This design was run with modified .lib files in place of the original ASAP7 PDK's. Gate delays, capacitances and power were changed (see the excerpt below), so these are not the results of the original ASAP7. The PDK's .lef, .gds and wire RC files are unchanged.

$ cat src/rtl/superh16_int_div_unit_if.sv
// Issue and writeback handshake bundle for the integer divide unit.
// master = scheduler/writeback side, slave = the divide unit.
interface superh16_int_div_unit_if #(
    parameter int unsigned XLEN          = 64,
    parameter int unsigned PHYS_REG_BITS = 10,
    parameter int unsigned ROB_IDX_BITS  = 8
);
    logic                     in_valid;
    logic                     in_ready;
    logic [6:0]               in_opcode;
    logic [XLEN-1:0]          in_src1;
    logic [XLEN-1:0]          in_src2;
    logic [PHYS_REG_BITS-1:0] in_dst_tag;
    logic [ROB_IDX_BITS-1:0]  in_rob_idx;

    logic                     out_valid;
    logic                     out_ready;
    logic [XLEN-1:0]          out_result;
    logic [PHYS_REG_BITS-1:0] out_dst_tag;
    logic [ROB_IDX_BITS-1:0]  out_rob_idx;
    logic                     out_exception;
    logic [7:0]               out_exception_code;

    modport master (
        output in_valid, in_opcode, in_src1, in_src2, in_dst_tag, in_rob_idx, out_ready,
        input  in_ready, out_valid, out_result, out_dst_tag, out_rob_idx, out_exception,
               out_exception_code
    );

    modport slave (
        input  in_valid, in_opcode, in_src1, in_src2, in_dst_tag, in_rob_idx, out_ready,
        output in_ready, out_valid, out_result, out_dst_tag, out_rob_idx, out_exception,
               out_exception_code
    );
endinterface

$ cat src/rtl/superh16_int_div_unit.sv
// Iterative restoring integer divide/remainder unit, one op in flight,
// BITS_PER_CYCLE quotient bits retired per cycle.
module superh16_int_div_unit #(
    parameter int unsigned XLEN           = 64,
    parameter int unsigned PHYS_REG_BITS  = 10,
    parameter int unsigned ROB_IDX_BITS   = 8,
    parameter int unsigned BITS_PER_CYCLE = 4
) (
    input  logic                   clk,
    input  logic                   rst_n,
    input  logic                   flush,
    superh16_int_div_unit_if.slave div_if
);
    localparam int unsigned N    = XLEN / BITS_PER_CYCLE;
    localparam int unsigned CntW = (N > 1) ? $clog2(N) : 1;

    localparam logic [6:0] UopDiv  = 7'd14;
    localparam logic [6:0] UopDivu = 7'd15;
    localparam logic [6:0] UopRem  = 7'd16;
    localparam logic [6:0] UopRemu = 7'd17;

    localparam logic [XLEN-1:0] MinInt = {1'b1, {(XLEN-1){1'b0}}};

    typedef enum logic [1:0] {StIdle, StBusy, StDone} state_e;

    state_e                   state_q, state_d;
    logic [XLEN:0]            rem_q;
    logic [XLEN-1:0]          quo_q;
    logic [XLEN-1:0]          divisor_q;
    logic [CntW-1:0]          cnt_q;
    logic                     neg_quo_q, neg_rem_q, is_rem_q;
    logic [XLEN-1:0]          result_q;
    logic [PHYS_REG_BITS-1:0] tag_q;
    logic [ROB_IDX_BITS-1:0]  rob_q;
    logic                     exc_q;

    logic                     accept, finish;
    logic                     op_div, op_divu, op_rem, op_remu;
    logic                     op_legal, op_signed, op_is_rem;
    logic                     div_zero, overflow, special;
    logic [XLEN-1:0]          src1, src2, abs1, abs2, special_res;
    logic [XLEN:0]            step_rem;
    logic [XLEN-1:0]          step_quo;
    logic [XLEN-1:0]          quo_fin, rem_fin;

    assign div_if.in_ready = (state_q == StIdle) & ~flush;
    assign accept          = div_if.in_valid & div_if.in_ready;

    // Issue-side decode and the single-cycle special-case results.
    always_comb begin
        src1      = div_if.in_src1;
        src2      = div_if.in_src2;
        op_div    = (div_if.in_opcode == UopDiv);
        op_divu   = (div_if.in_opcode == UopDivu);
        op_rem    = (div_if.in_opcode == UopRem);
        op_remu   = (div_if.in_opcode == UopRemu);
        op_legal  = op_div | op_divu | op_rem | op_remu;
        op_signed = op_div | op_rem;
        op_is_rem = op_rem | op_remu;
        div_zero  = (src2 == '0);
        overflow  = op_signed & (src1 == MinInt) & (src2 == '1);
        special   = ~op_legal | div_zero | overflow;
        abs1      = (op_signed & src1[XLEN-1]) ? -src1 : src1;
        abs2      = (op_signed & src2[XLEN-1]) ? -src2 : src2;
        if (!op_legal) begin
            special_res = '0;
        end else if (div_zero) begin
            special_res = op_is_rem ? src1 : '1;
        end else begin
            special_res = op_is_rem ? '0 : src1;
        end
    end

    // BITS_PER_CYCLE restoring steps, MSB of the dividend first.
    always_comb begin
        step_rem = rem_q;
        step_quo = quo_q;
        for (int i = 0; i < BITS_PER_CYCLE; i++) begin
            step_rem = {step_rem[XLEN-1:0], step_quo[XLEN-1]};
            step_quo = {step_quo[XLEN-2:0], 1'b0};
            if (step_rem >= {1'b0, divisor_q}) begin
                step_rem    = step_rem - {1'b0, divisor_q};
                step_quo[0] = 1'b1;
            end
        end
        quo_fin = neg_quo_q ? -step_quo : step_quo;
        rem_fin = neg_rem_q ? -step_rem[XLEN-1:0] : step_rem[XLEN-1:0];
    end

    always_comb begin
        state_d = state_q;
        finish  = 1'b0;
        unique case (state_q)
            StIdle: if (accept) state_d = special ? StDone : StBusy;
            StBusy: begin
                if (cnt_q == CntW'(N - 1)) begin
                    finish  = 1'b1;
                    state_d = StDone;
                end
            end
            StDone: if (div_if.out_ready) state_d = StIdle;
            default: state_d = StIdle;
        endcase
        if (flush) state_d = StIdle;
    end

    always_ff @(posedge clk or negedge rst_n) begin
        if (!rst_n) begin
            state_q <= StIdle;
        end else begin
            state_q <= state_d;
        end
    end

    always_ff @(posedge clk or negedge rst_n) begin
        if (!rst_n) begin
            rem_q     <= '0;
            quo_q     <= '0;
            divisor_q <= '0;
            cnt_q     <= '0;
            neg_quo_q <= 1'b0;
            neg_rem_q <= 1'b0;
            is_rem_q  <= 1'b0;
            result_q  <= '0;
            tag_q     <= '0;
            rob_q     <= '0;
            exc_q     <= 1'b0;
        end else if (accept) begin
            rem_q     <= '0;
            quo_q     <= abs1;
            divisor_q <= abs2;
            cnt_q     <= '0;
            neg_quo_q <= op_signed & (src1[XLEN-1] ^ src2[XLEN-1]);
            neg_rem_q <= op_signed & src1[XLEN-1];
            is_rem_q  <= op_is_rem;
            tag_q     <= div_if.in_dst_tag;
            rob_q     <= div_if.in_rob_idx;
            exc_q     <= ~op_legal;
            if (special) result_q <= special_res;
        end else if (state_q == StBusy) begin
            rem_q <= step_rem;
            quo_q <= step_quo;
            cnt_q <= cnt_q + CntW'(1);
            if (finish) result_q <= is_rem_q ? rem_fin : quo_fin;
        end
    end

    assign div_if.out_valid          = (state_q == StDone);
    assign div_if.out_result         = result_q;
    assign div_if.out_dst_tag        = tag_q;
    assign div_if.out_rob_idx        = rob_q;
    assign div_if.out_exception      = exc_q;
    assign div_if.out_exception_code = exc_q ? 8'd2 : 8'd0;
endmodule

$ cat src/flat_wrapper.sv
// flat-port wrapper written by rule: the top's interface ports become plain ports
module superh16_int_div_unit_flat 
#(
    parameter int unsigned XLEN           = 64,
    parameter int unsigned PHYS_REG_BITS  = 10,
    parameter int unsigned ROB_IDX_BITS   = 8,
    parameter int unsigned BITS_PER_CYCLE = 4
)
  (clk, rst_n, flush, div_if_in_valid, div_if_in_opcode, div_if_in_src1, div_if_in_src2, div_if_in_dst_tag, div_if_in_rob_idx, div_if_out_ready, div_if_in_ready, div_if_out_valid, div_if_out_result, div_if_out_dst_tag, div_if_out_rob_idx, div_if_out_exception, div_if_out_exception_code);
  superh16_int_div_unit_if #(.XLEN(XLEN), .PHYS_REG_BITS(PHYS_REG_BITS), .ROB_IDX_BITS(ROB_IDX_BITS)) div_if_i ();
  input  logic clk;
  input  logic rst_n;
  input  logic flush;
  input wire logic [$bits(div_if_i.in_valid)-1:0] div_if_in_valid;
  input wire logic [$bits(div_if_i.in_opcode)-1:0] div_if_in_opcode;
  input wire logic [$bits(div_if_i.in_src1)-1:0] div_if_in_src1;
  input wire logic [$bits(div_if_i.in_src2)-1:0] div_if_in_src2;
  input wire logic [$bits(div_if_i.in_dst_tag)-1:0] div_if_in_dst_tag;
  input wire logic [$bits(div_if_i.in_rob_idx)-1:0] div_if_in_rob_idx;
  input wire logic [$bits(div_if_i.out_ready)-1:0] div_if_out_ready;
  output wire logic [$bits(div_if_i.in_ready)-1:0] div_if_in_ready;
  output wire logic [$bits(div_if_i.out_valid)-1:0] div_if_out_valid;
  output wire logic [$bits(div_if_i.out_result)-1:0] div_if_out_result;
  output wire logic [$bits(div_if_i.out_dst_tag)-1:0] div_if_out_dst_tag;
  output wire logic [$bits(div_if_i.out_rob_idx)-1:0] div_if_out_rob_idx;
  output wire logic [$bits(div_if_i.out_exception)-1:0] div_if_out_exception;
  output wire logic [$bits(div_if_i.out_exception_code)-1:0] div_if_out_exception_code;
  assign div_if_i.in_valid = div_if_in_valid;
  assign div_if_i.in_opcode = div_if_in_opcode;
  assign div_if_i.in_src1 = div_if_in_src1;
  assign div_if_i.in_src2 = div_if_in_src2;
  assign div_if_i.in_dst_tag = div_if_in_dst_tag;
  assign div_if_i.in_rob_idx = div_if_in_rob_idx;
  assign div_if_i.out_ready = div_if_out_ready;
  assign div_if_in_ready = div_if_i.in_ready;
  assign div_if_out_valid = div_if_i.out_valid;
  assign div_if_out_result = div_if_i.out_result;
  assign div_if_out_dst_tag = div_if_i.out_dst_tag;
  assign div_if_out_rob_idx = div_if_i.out_rob_idx;
  assign div_if_out_exception = div_if_i.out_exception;
  assign div_if_out_exception_code = div_if_i.out_exception_code;
  superh16_int_div_unit #(.XLEN(XLEN), .PHYS_REG_BITS(PHYS_REG_BITS), .ROB_IDX_BITS(ROB_IDX_BITS), .BITS_PER_CYCLE(BITS_PER_CYCLE)) u_core (.clk(clk), .rst_n(rst_n), .flush(flush), .div_if(div_if_i));
endmodule
$ cat config.mk
export PLATFORM = asap7
export DESIGN_NAME = superh16_int_div_unit_flat
export DESIGN_NICKNAME = d
export VERILOG_FILES = /design/src/rtl/superh16_int_div_unit_if.sv /design/src/rtl/superh16_int_div_unit.sv /design/src/flat_wrapper.sv
export SDC_FILE = /design/constraint.sdc
export NUM_CORES = 2
export LEC_CHECK = 0
export ABC_AREA = 1
export BC_NLDM_LIB_FILES = /design/modified/asap7sc7p5t_AO_RVT_FF_nldm_211120.lib /design/modified/asap7sc7p5t_INVBUF_RVT_FF_nldm_220122.lib /design/modified/asap7sc7p5t_OA_RVT_FF_nldm_211120.lib /design/modified/asap7sc7p5t_SIMPLE_RVT_FF_nldm_211120.lib /design/modified/asap7sc7p5t_SEQ_RVT_FF_nldm_220123.lib
export BUFFER_PORTS_ARGS = -buffer_cell BUFx2_ASAP7_75t_R
export CAP_MARGIN = 25
export CORE_ASPECT_RATIO = 0.6
export CORE_MARGIN = 1
export CORE_UTILIZATION = 44
export CORNER = BC
export CTS_BUF_LIST = BUFx16f_ASAP7_75t_R
export DETAILED_ROUTE_END_ITERATION = 12
export PLACE_DENSITY = 0.66
export SYNTH_ARGS = -nofsm -noshare
export SYNTH_HDL_FRONTEND = slang
export SYNTH_SLANG_ARGS = --single-unit
export TNS_END_PERCENT = 10
$ cat constraint.sdc
# times in ps, capacitances in fF
create_clock -name clk -period 1802 [get_ports clk]
set_input_delay 180.2 -clock clk [delete_from_list [all_inputs] [get_ports clk]]
set_output_delay 180.2 -clock clk [all_outputs]
set_load 3 [all_outputs]
$ cat asap7_excerpts/config.mk
# From asap7/config.mk (excerpt)
# A value set with ?= is a default, which the design's own settings replace.
export DONT_USE_CELLS          = *x1p*_ASAP7* *xp*_ASAP7*
export DONT_USE_CELLS          += SDF* ICG*
export IO_PLACER_H             ?= M4
export IO_PLACER_V             ?= M5
export PLACE_DENSITY ?= 0.60
export MIN_ROUTING_LAYER       ?= M2
export MIN_CLK_ROUTING_LAYER   ?= M4
export MAX_ROUTING_LAYER       ?= M7
$ cat asap7_excerpts/tech.lef
# From asap7/lef/asap7_tech_1x_201209.lef (excerpt)
LAYER M1
  TYPE ROUTING ;
  DIRECTION VERTICAL ;
  PITCH 0.036 ;
  WIDTH 0.018 ;
END M1
LAYER M2
  TYPE ROUTING ;
  DIRECTION HORIZONTAL ;
  WIDTH 0.018 ;
  PITCH 0.045 0.036 ;
END M2
LAYER M3
  TYPE ROUTING ;
  DIRECTION VERTICAL ;
  PITCH 0.036 ;
  WIDTH 0.018 ;
END M3
LAYER M4
  TYPE ROUTING ;
  DIRECTION HORIZONTAL ;
  PITCH 0.048 ;
  WIDTH 0.024 ;
END M4
LAYER M5
  TYPE ROUTING ;
  DIRECTION VERTICAL ;
  PITCH 0.048 ;
  WIDTH 0.024 ;
END M5
LAYER M6
  TYPE ROUTING ;
  DIRECTION HORIZONTAL ;
  PITCH 0.064 ;
  WIDTH 0.032 ;
END M6
LAYER M7
  TYPE ROUTING ;
  DIRECTION VERTICAL ;
  PITCH 0.064 ;
  WIDTH 0.032 ;
  TYPE ROUTING ;
  DIRECTION VERTICAL ;
END M7
# From asap7/lef/asap7sc7p5t_28_R_1x_220121a.lef (excerpt)
SITE asap7sc7p5t
  CLASS CORE ;
  SIZE 0.054 BY 0.270 ;
END asap7sc7p5t
$ cat asap7_excerpts/setRC.tcl
# From asap7/setRC.tcl (excerpt)
# kohm/um and fF/um, for estimates until the routed wires are extracted.
set_layer_rc -layer M2 -resistance 4.62311E-02 -capacitance 1.84542E-01
set_layer_rc -layer M3 -resistance 3.63251E-02 -capacitance 1.53955E-01
set_layer_rc -layer M4 -resistance 2.03083E-02 -capacitance 1.89434E-01
set_layer_rc -layer M5 -resistance 1.93005E-02 -capacitance 1.71593E-01
set_layer_rc -layer M6 -resistance 1.18619E-02 -capacitance 1.76146E-01
set_layer_rc -layer M7 -resistance 1.25311E-02 -capacitance 1.47030E-01
set_wire_rc -signal -resistance 3.23151E-02 -capacitance 1.73323E-01
set_wire_rc -clock -resistance 5.13971E-02 -capacitance 1.44549E-01
$ cat asap7_excerpts/modified/cells.lib
/* Modified .lib (not the original ASAP7 values) */
/* Excerpt of the modified library that the flow read. It holds, for a selection of cell families,
   the type with the most instances after synthesis. Some cells of the worst setup path after
   synthesis are included. Some of that path's arcs have their delay table, with only the index
   points near the path's slews and loads. Of an arc's conditions, only those that set its delay on
   the path are kept. Further tables are examples, with their first few index points only. All files
   have the units and conditions of the first. Everything else is left out. */
/* /design/modified/asap7sc7p5t_AO_RVT_FF_nldm_211120.lib (modified) */
library (asap7sc7p5t_AO_RVT_FF_nldm_211120) {
  delay_model : table_lookup;
  capacitive_load_unit (1,ff);
  leakage_power_unit : "1pW";
  time_unit : "1ps";
  voltage_unit : "1V";
  input_threshold_pct_fall : 50;
  input_threshold_pct_rise : 50;
  nom_voltage : 0.77;
  output_threshold_pct_fall : 50;
  output_threshold_pct_rise : 50;
  slew_lower_threshold_pct_fall : 10;
  slew_lower_threshold_pct_rise : 10;
  slew_upper_threshold_pct_fall : 90;
  slew_upper_threshold_pct_rise : 90;
  lu_table_template (delay_template_7x7_x1) {
    variable_1 : input_net_transition;
    variable_2 : total_output_net_capacitance;
  }
  power_lut_template (power_template_7x7_x1) {
    variable_1 : input_transition_time;
    variable_2 : total_output_net_capacitance;
  }
  cell (AOI211x1_ASAP7_75t_R) {
    area : 0.17496;
    pin (Y) {
      direction : output;
      function : "(!A1 * !B * !C) + (!A2 * !B * !C)";
      timing () {
        related_pin : "B";
        timing_sense : negative_unate;
        timing_type : combinational;
        when : "(!A1 * A2 * !C)";
        cell_fall (delay_template_7x7_x1) {
          index_1 ("20, 40");
          index_2 ("0.72, 1.44, 2.88");
          values ( \
            "6.13211, 7.45477, 9.73701", \
            "7.93155, 9.70379, 12.6928" \
          );
        }
      }
    }
    pin (A1) {
      direction : input;
      capacitance : 1.04398;
    }
    pin (A2) {
      direction : input;
      capacitance : 1.13658;
    }
    pin (B) {
      direction : input;
      capacitance : 1.11158;
    }
    pin (C) {
      direction : input;
      capacitance : 1.20804;
    }
  }
  cell (AOI21x1_ASAP7_75t_R) {
    area : 0.11664;
    leakage_power () {
      value : 52.5152;
    }
    pin (Y) {
      direction : output;
      function : "(!A1 * !B) + (!A2 * !B)";
      internal_power () {
        related_pin : "B";
        when : "(!A1 * !A2)";
        rise_power (power_template_7x7_x1) {
          index_1 ("5, 10");
          index_2 ("0.36, 0.72, 1.44");
          values ( \
            "0.431984, 0.438344, 0.444954", \
            "0.424714, 0.428243, 0.434467" \
          );
        }
      }
    }
    pin (A1) {
      direction : input;
      capacitance : 1.41336;
    }
    pin (A2) {
      direction : input;
      capacitance : 1.24234;
    }
    pin (B) {
      direction : input;
      capacitance : 1.41545;
    }
  }
}
/* /design/modified/asap7sc7p5t_INVBUF_RVT_FF_nldm_220122.lib (modified) */
library (asap7sc7p5t_INVBUF_RVT_FF_nldm_211120) {
  lu_table_template (delay_template_7x7_x1) {
    variable_1 : input_net_transition;
    variable_2 : total_output_net_capacitance;
  }
  cell (BUFx2_ASAP7_75t_R) {
    area : 0.0729;
    leakage_power () {
      value : 82.6297;
    }
    pin (Y) {
      direction : output;
      function : "A";
    }
    pin (A) {
      direction : input;
      capacitance : 0.444322;
    }
  }
  cell (BUFx4f_ASAP7_75t_R) {
    area : 0.11664;
    pin (Y) {
      direction : output;
      function : "A";
      timing () {
        related_pin : "A";
        timing_sense : positive_unate;
        timing_type : combinational;
        cell_fall (delay_template_7x7_x1) {
          index_1 ("5, 10, 20");
          index_2 ("2.88, 5.76, 11.52");
          values ( \
            "6.66593, 7.80322, 9.76602", \
            "7.54276, 8.68286, 10.642", \
            "9.13422, 10.2515, 12.2184" \
          );
        }
      }
    }
    pin (A) {
      direction : input;
      capacitance : 0.839261;
    }
  }
  cell (INVx1_ASAP7_75t_R) {
    area : 0.04374;
    leakage_power () {
      value : 17.6127;
    }
    pin (Y) {
      direction : output;
      function : "!A";
      timing () {
        related_pin : "A";
        timing_sense : negative_unate;
        timing_type : combinational;
        cell_fall (delay_template_7x7_x1) {
          index_1 ("10, 20");
          index_2 ("0.72, 1.44");
          values ( \
            "4.55103, 6.11127", \
            "5.72988, 7.82335" \
          );
        }
      }
    }
    pin (A) {
      direction : input;
      capacitance : 0.752088;
    }
  }
}
/* /design/modified/asap7sc7p5t_OA_RVT_FF_nldm_211120.lib (modified) */
library (asap7sc7p5t_OA_RVT_FF_nldm_211120) {
  lu_table_template (delay_template_7x7_x1) {
    variable_1 : input_net_transition;
    variable_2 : total_output_net_capacitance;
  }
  cell (OAI21x1_ASAP7_75t_R) {
    area : 0.11664;
    leakage_power () {
      value : 82.4171;
    }
    pin (Y) {
      direction : output;
      function : "(!A1 * !A2) + (!B)";
      timing () {
        related_pin : "A1";
        timing_sense : negative_unate;
        timing_type : combinational;
        cell_rise (delay_template_7x7_x1) {
          index_1 ("5, 10");
          index_2 ("0.72, 1.44, 2.88");
          values ( \
            "6.328, 7.91823, 10.995", \
            "7.5775, 9.14278, 12.229" \
          );
        }
      }
    }
    pin (A1) {
      direction : input;
      capacitance : 0.954192;
    }
    pin (A2) {
      direction : input;
      capacitance : 0.830768;
    }
    pin (B) {
      direction : input;
      capacitance : 1.06175;
    }
  }
}
/* /design/modified/asap7sc7p5t_SIMPLE_RVT_FF_nldm_211120.lib (modified) */
library (asap7sc7p5t_SIMPLE_RVT_FF_nldm_250407) {
  lu_table_template (delay_template_7x7) {
    variable_1 : input_net_transition;
    variable_2 : total_output_net_capacitance;
  }
  power_lut_template (power_template_7x7) {
    variable_1 : input_transition_time;
    variable_2 : total_output_net_capacitance;
  }
  cell (AND2x2_ASAP7_75t_R) {
    area : 0.08748;
    cell_leakage_power : 91.3895;
    leakage_power () {
      value : 91.3895;
    }
    pin (Y) {
      direction : output;
      function : "(A * B)";
    }
    pin (A) {
      direction : input;
      capacitance : 0.565527;
    }
    pin (B) {
      direction : input;
      capacitance : 0.577011;
    }
  }
  cell (AND4x1_ASAP7_75t_R) {
    area : 0.10206;
    pin (Y) {
      direction : output;
      function : "(A * B * C * D)";
      timing () {
        related_pin : "A";
        timing_sense : positive_unate;
        timing_type : combinational;
        cell_rise (delay_template_7x7) {
          index_1 ("5, 10, 20");
          index_2 ("1.44, 2.88, 5.76");
          values ( \
            "13.8093, 16.8607, 22.1507", \
            "14.5378, 17.5815, 22.874", \
            "16.162, 19.1965, 24.4942" \
          );
        }
      }
    }
    pin (A) {
      direction : input;
      capacitance : 0.65759;
    }
    pin (B) {
      direction : input;
      capacitance : 0.613859;
    }
    pin (C) {
      direction : input;
      capacitance : 0.612111;
    }
    pin (D) {
      direction : input;
      capacitance : 0.630056;
    }
  }
  cell (MAJx2_ASAP7_75t_R) {
    area : 0.13122;
    cell_leakage_power : 90.0204;
    leakage_power () {
      value : 90.0204;
    }
    pin (Y) {
      direction : output;
      function : "(A * B) + (A * C) + (B * C)";
      timing () {
        related_pin : "A";
        timing_sense : positive_unate;
        timing_type : combinational;
        cell_rise (delay_template_7x7) {
          index_1 ("5, 10, 20");
          index_2 ("1.44, 2.88");
          values ( \
            "8.03798, 9.28157", \
            "8.73658, 9.97824", \
            "10.1185, 11.3565" \
          );
        }
      }
    }
    pin (A) {
      direction : input;
      capacitance : 0.66669;
    }
    pin (B) {
      direction : input;
      capacitance : 1.26321;
    }
    pin (C) {
      direction : input;
      capacitance : 1.08783;
    }
  }
  cell (NAND2x1_ASAP7_75t_R) {
    area : 0.08748;
    cell_leakage_power : 52.5764;
    leakage_power () {
      value : 52.5764;
    }
    pin (Y) {
      direction : output;
      function : "(!A) + (!B)";
      timing () {
        related_pin : "B";
        timing_sense : negative_unate;
        timing_type : combinational;
        cell_fall (delay_template_7x7) {
          index_1 ("20, 40");
          index_2 ("0.72, 1.44");
          values ( \
            "5.26853, 6.97107", \
            "6.30969, 8.59453" \
          );
        }
      }
    }
    pin (A) {
      direction : input;
      capacitance : 1.21925;
    }
    pin (B) {
      direction : input;
      capacitance : 1.22102;
    }
  }
  cell (NOR2x1_ASAP7_75t_R) {
    area : 0.08748;
    cell_leakage_power : 29.8174;
    leakage_power () {
      value : 29.8174;
    }
    pin (Y) {
      direction : output;
      function : "(!A * !B)";
      timing () {
        related_pin : "B";
        timing_sense : negative_unate;
        timing_type : combinational;
        cell_fall (delay_template_7x7) {
          index_1 ("5, 10, 20");
          index_2 ("2.88, 5.76, 11.52");
          values ( \
            "7.7427, 12.4732, 21.8307", \
            "8.80544, 13.5659, 22.9475", \
            "10.9272, 15.7579, 25.1732" \
          );
        }
      }
      internal_power () {
        related_pin : "B";
        rise_power (power_template_7x7) {
          index_1 ("5, 10");
          index_2 ("0.72, 1.44");
          values ( \
            "0.466222, 0.476996", \
            "0.454242, 0.463178" \
          );
        }
      }
    }
    pin (A) {
      direction : input;
      capacitance : 0.926024;
    }
    pin (B) {
      direction : input;
      capacitance : 0.938561;
    }
  }
  cell (OR2x2_ASAP7_75t_R) {
    area : 0.08748;
    cell_leakage_power : 74.7593;
    leakage_power () {
      value : 74.7593;
    }
    pin (Y) {
      direction : output;
      function : "(A) + (B)";
    }
    pin (A) {
      direction : input;
      capacitance : 0.453554;
    }
    pin (B) {
      direction : input;
      capacitance : 0.451913;
    }
  }
  cell (OR5x1_ASAP7_75t_R) {
    area : 0.11664;
    pin (Y) {
      direction : output;
      function : "(A) + (B) + (C) + (D) + (E)";
      timing () {
        related_pin : "B";
        timing_sense : positive_unate;
        timing_type : combinational;
        cell_fall (delay_template_7x7) {
          index_1 ("5, 10");
          index_2 ("1.44, 2.88");
          values ( \
            "16.9391, 19.7685", \
            "17.4601, 20.2948" \
          );
        }
      }
    }
    pin (A) {
      direction : input;
      capacitance : 0.448199;
    }
    pin (B) {
      direction : input;
      capacitance : 0.412758;
    }
    pin (C) {
      direction : input;
      capacitance : 0.411174;
    }
    pin (D) {
      direction : input;
      capacitance : 0.411495;
    }
    pin (E) {
      direction : input;
      capacitance : 0.443703;
    }
  }
  cell (TIEHIx1_ASAP7_75t_R) {
    area : 0.04374;
    cell_leakage_power : 0.709174;
    leakage_power () {
      value : 0.709174;
    }
    pin (H) {
      direction : output;
      function : "1";
    }
  }
  cell (XOR2x2_ASAP7_75t_R) {
    area : 0.16038;
    cell_leakage_power : 138.794;
    leakage_power () {
      value : 138.794;
    }
    pin (Y) {
      direction : output;
      function : "(A * !B) + (!A * B)";
      timing () {
        related_pin : "A";
        timing_sense : non_unate;
        timing_type : combinational;
        cell_rise (delay_template_7x7) {
          index_1 ("5, 10");
          index_2 ("1.44, 2.88");
          values ( \
            "13.3784, 14.8757", \
            "14.2282, 15.7279" \
          );
        }
      }
    }
    pin (A) {
      direction : input;
      capacitance : 0.846452;
    }
    pin (B) {
      direction : input;
      capacitance : 0.919479;
    }
  }
}
/* /design/modified/asap7sc7p5t_SEQ_RVT_FF_nldm_220123.lib (modified) */
library (asap7sc7p5t_SEQ_RVT_FF_nldm_220123) {
  lu_table_template (delay_template_7x7) {
    variable_1 : input_net_transition;
    variable_2 : total_output_net_capacitance;
  }
  power_lut_template (passive_power_template_7x1) {
    variable_1 : input_transition_time;
  }
  cell (DFFASRHQNx1_ASAP7_75t_R) {
    area : 0.37908;
    leakage_power () {
      value : 114.403;
    }
    pin (QN) {
      direction : output;
      function : "IQN";
      timing () {
        related_pin : "CLK";
        timing_sense : non_unate;
        timing_type : rising_edge;
        cell_rise (delay_template_7x7) {
          index_1 ("5, 10");
          index_2 ("0.72, 1.44");
          values ( \
            "24.0135, 26.3093", \
            "24.9984, 27.3007" \
          );
        }
      }
    }
    pin (CLK) {
      direction : input;
      capacitance : 0.457868;
      internal_power () {
        when : "(!D * !RESETN * !SETN * !QN)";
        rise_power (passive_power_template_7x1) {
          index_1 ("5, 10, 20");
          values ( \
            "0.317775, 0.313177, 0.308723" \
          );
        }
      }
    }
    pin (D) {
      direction : input;
      capacitance : 0.56732;
    }
    pin (RESETN) {
      direction : input;
      capacitance : 0.730647;
    }
    pin (SETN) {
      direction : input;
      capacitance : 1.05966;
    }
    ff (IQN,IQNN) {
      clear : "!SETN";
      clocked_on : "CLK";
      next_state : "!D";
      preset : "!RESETN";
    }
  }
}
The following results are with the modified .lib, not the original.
======== Cells and area after synthesis, for the excerpt's cell types ========
instances and area
  library cell                   count  area (µm²)
  NOR2x1                         1193   104.364
  AOI21x1                        888    103.576
  INVx1                          865    37.835
  NAND2x1                        698    61.061
  XOR2x2                         595    95.426
  OAI21x1                        420    48.989
  AND2x2                         325    28.431
  DFFASRHQNx1                    284    107.659
  BUFx2                          201    14.653
  MAJx2                          163    21.389
  OR2x2                          102    8.923
  AOI211x1                       72     12.597
  BUFx4f                         60     6.998
  AND4x1                         59     6.022
  OR5x1                          24     2.799
  TIEHIx1                        1      0.044
  types not in the excerpt (42)  1850   213.218
  all cells                      7800   873.984

======== Cell delays on the worst setup path before layout ========
Ideal clock, no wire load.
start of the path
  path kind ............................... in2reg
  arrival at the input port ............... 180.2 ps
arcs
  library cell    arc      edge in and out  slew at the input (ps)  load (fF)  arc delay (ps)
  INVx1           A -> Y   fall -> rise     0.0                     1.86       5.0
  AND3x1          A -> Y   rise -> rise     9.2                     2.27       14.0
  AND3x1          A -> Y   rise -> rise     11.3                    1.46       12.8
  AND2x2          A -> Y   rise -> rise     8.4                     2.27       10.6
  AND3x1          A -> Y   rise -> rise     6.8                     2.30       13.7
  AND3x1          A -> Y   rise -> rise     11.4                    1.50       12.9
  AND2x2          A -> Y   rise -> rise     8.6                     2.30       10.6
  AND4x1          A -> Y   rise -> rise     6.9                     2.30       15.9
  AND3x1          A -> Y   rise -> rise     12.4                    2.30       14.6
  AND3x1          A -> Y   rise -> rise     11.4                    2.30       14.4
  AND3x1          A -> Y   rise -> rise     11.4                    2.30       14.4
  AND3x1          A -> Y   rise -> rise     11.4                    3.52       16.7
  [9 not listed]  -        -                -                       -          -
  NAND2x1         B -> Y   rise -> fall     22.6                    0.94       5.9
  NOR2x1          B -> Y   fall -> rise     7.6                     2.92       8.8
  INVx1           A -> Y   rise -> fall     14.2                    1.35       6.6
  OR5x1           B -> Y   fall -> fall     7.9                     1.49       17.3
  NOR2x1          B -> Y   fall -> rise     8.6                     4.51       11.9
  AOI211x1        B -> Y   rise -> fall     20.5                    2.48       9.2
  NOR2x1          B -> Y   fall -> rise     18.8                    0.94       6.8
  NOR2x1          B -> Y   rise -> fall     8.8                     2.92       8.6
  BUFx4f          A -> Y   fall -> fall     13.3                    5.49       9.1
  BUFx2           A -> Y   fall -> fall     5.3                     7.15       11.0
  BUFx2           A -> Y   fall -> fall     10.7                    14.23      16.3
  AOI22x1         B2 -> Y  fall -> rise     19.7                    0.57       6.6
end of the path
  arrival ................................. 590.9 ps
  data required time ...................... 1792.4 ps
  setup slack ............................. 1201.5 ps

The following results are with the modified .lib, not the original.
==> flow_summary.ini <==
[worst_setup_path]
critPathBufInv = 7
criticalPathCategory = register to register
cp_max_fo = 54
start_kind = register
crit_slowest_cell = OAI21x1
path_common_cell = NOR2x1
critical-path-max-stage-delay_ps = 63
rrSetupSlack_ps = 505
crit_required_ps = 1828
end_kind = register
arrival_ps = 1323
crit_family = simple AND/OR/NAND/NOR gates

[synth]
ys_ff_latch = 284
synth_top_cell_area_share_pct = 12.32
synthXorXnorAreaFrac_pct = 13.18
synth.distinct_cells = 58
synth_commonest_cells = NOR2x1 (1,193), AOI21x1 (888), INVx1 (865)
yosysTopAreaCell = DFFASRHQNx1
synth_comb_area_leader = simple AND/OR/NAND/NOR gates
synth-main-ff-cell = DFFASRHQNx1
ys_async_sr_fraction_pct = 100.0
synth.most_common_cell = NOR2x1
ys_top_cells_by_area = DFFASRHQNx1 (12%), NOR2x1 (12%), AOI21x1 (12%)
yosys.area_share.simple_pct = 33.40
syn_inst = 7800
synth_fa_ha_area_share_pct = 2.541
yosysWarnings = 1
syn_area_per_cell_um2 = 0.1120
synth_compound_area_share_pct = 29.30
ys_seq_area_share_pct = 12.32
synthesis.area_um2 = 874.0

[global_route]
grt_pass1_wl_mm = 46.50
grt_pass1_vias = 63580
grt_max_degree = 115
grt.total_usage_pct = 18.31
grt_overflow = 0

[run_status]
status = complete, but fails checks
violations = slew limit

[floorplanning]
rows = 127
core_area_um2 = 1972
pin_count = 251
dieHeight_um = 36.52
die_x_um = 59.54
initial_core_util_pct = 44.32
dieArea_um2 = 2174

[timing]
max_freq_mhz = 771.0
drv_slew = 81
worst_clock_skew_ps = 13.80
rsz0062_at_grt = no
timing.final.hold_violations = 0
slew_headroom_pct = -29.21
fin_crit_ps = 1297
setup_tns_ps = 0
setup_viol = 0
fin_crit_sh_pct = 71.97
worst_pin_slew_ps = 413.5

[final_layout]
area_delta_synth_final_pct = 1.925
final_layout_size_suffix_gt1_share_pct = 25.02
fillers = 10160
n_antenna_cell = 0
nNetsFinal = 8174

[route]
drc = 0
drt_iter0_drc = 2009
vias = 79610
wl_per_cell_um = 4.157
drtAntennaViolNets = 0
routed_via_density = 9.467
dr.pass1.iters = 6
routed_wl_mm = 34.96

[placed_design]
gp_congestion = 0.7571
hpwl_mm = 30.02
port_buffers = 243

[cts]
hold_buffers = 0
cts_max_path_buffers = 3
clkTransAtPathRegs_ps = 10
cts_buffers = 20
postCtsSetupBuffers = 0
clock_sinks = 284
clock_tree.root_cell = BUFx16f
cts_resized = 0
clk_latency_ps = 43
htree_num_levels = 1
cts_tree = done

[flow_run]
cap_viol_max_count = 0

[hold_path]
hp-class = register to register
[layout by cell type (no fill, tap or decap), types with 7 or more instances in the layout]
cell         count
AND5x1          31
AOI21x1        888
AND3x1         172
BUFx3           36
INVx2           32
TIELOx1          7
AND2x2         325
INVx5            8
NAND2x2         43
NAND3x1         30
NOR2x2         155
OAI22x1         15
XNOR2x2        108
AO31x2          16
AO21x1         552
AND4x1          59
XOR2x2         595
OA21x2         110
OR2x2          102
OR5x1           24
OAI21x1        420
TIEHIx1        284
NOR3x1          81
OR4x1           94
INVx1          869
NOR2x1        1192
AO221x1         15
BUFx16f         30
XOR2x1          13
AO32x1         112
MAJx2          163
DFFASRHQNx1    284
AOI211x1        72
AO21x2           9
BUFx2          242
NAND2x1        698
AOI22x1         52
OR3x1           41
[flip-flops by register name, indices dropped and copies added (netlist names)]
register and count:
u_core.divisor_q 64, u_core.neg_rem_q 1, u_core.quo_q 64, u_core.div_if.out_rob_idx 8
u_core.state_q 2, u_core.div_if.out_result 64, u_core.rem_q 64, u_core.is_rem_q 1
u_core.cnt_q 4, u_core.div_if.out_dst_tag 10, u_core.div_if.out_exception 1, u_core.neg_quo_q 1
[stage by stage]
stage | utilization, % | instances | area, µm² | hold slack [ps] | setup WS [ps]
after floorplan | - | 8089 | 886.6 | 24.11 | 1201
after global placement | 44.58 | 8362 | 879.2 | 24.78 | 625.0
after detailed placement | 44.72 | 8371 | 881.9 | 24.78 | 696.6
after CTS | 45.14 | 8407 | 890.2 | 25.02 | 675.5
after global routing | 45.17 | 8409 | 890.8 | 25.48 | 527.2
final | 45.17 | 8409 | 890.8 | 24.93 | 505.0
[path summary, 6_finish.rpt]
check                                                     to                         from  depth (start not counted)
worst max register to register  u_core.div_if.out_result[63]         u_core.divisor_q[30]                         57
max in group asynchronous                   u_core.quo_q[60]                        rst_n                          4
worst min-delay path             u_core.div_if.out_result[8]  u_core.div_if.out_result[8]                          1
worst min register to register   u_core.div_if.out_result[8]  u_core.div_if.out_result[8]                          1
min in group asynchronous       u_core.div_if.out_dst_tag[2]                        rst_n                          1
worst max-delay path            u_core.div_if.out_result[63]         u_core.divisor_q[30]                         57
[metal layers]
| metal | GRT usage, % | vias up | routed length (µm) |
|---|---|---|---|
| M2 | 43.33 | 42040 | 11750 |
| M5 | 1.487 | 309 | 595 |
| M1 | - | 25880 | - |
| M6 | 0.6128 | 8 | 325 |
| M3 | 24.65 | 10230 | 11570 |
| M7 | 0 | - | 1 |
| M4 | 22.63 | 1141 | 10720 |
[cell type report]
cell class                 count  area [µm²]  area share [%]
sequential                   284       107.7           12.09
inverter                     903       40.37           4.532
tie                          291       12.73           1.429
tap                          383       11.17           1.254
clock inverter                14       1.210          0.1358
timing repair buffer         295       25.02           2.809
multi-input combinational   6217       685.6           76.96
clock buffer                  22       7.057          0.7922
[cell families (layout without fill, tap and decap cells)]
group                    count (synthesis)  in the layout
other                                    2            291
adder cells (fa/ha/maj)                167            167
flip-flops                             284            284
buffers and inverters                 1297           1234
AND/OR/NAND/NOR                       3061           3061
XOR/XNOR                               717            717
AO/OA/AOI/OAI                         2272           2272
[worst reg2reg max path: cells and delay by family, from the launching register on]
kind	cells	stage delay (ps)
and+or+nand+nor	34	762
DFF	1	57
xor gates and xnor gates	2	34
AOI/OAI and AO/OA	14	279
buffers and inverters	7	149
Power is not shown: default switching activity piles up to over one toggle a cycle in this logic, so the estimate is an artifact.
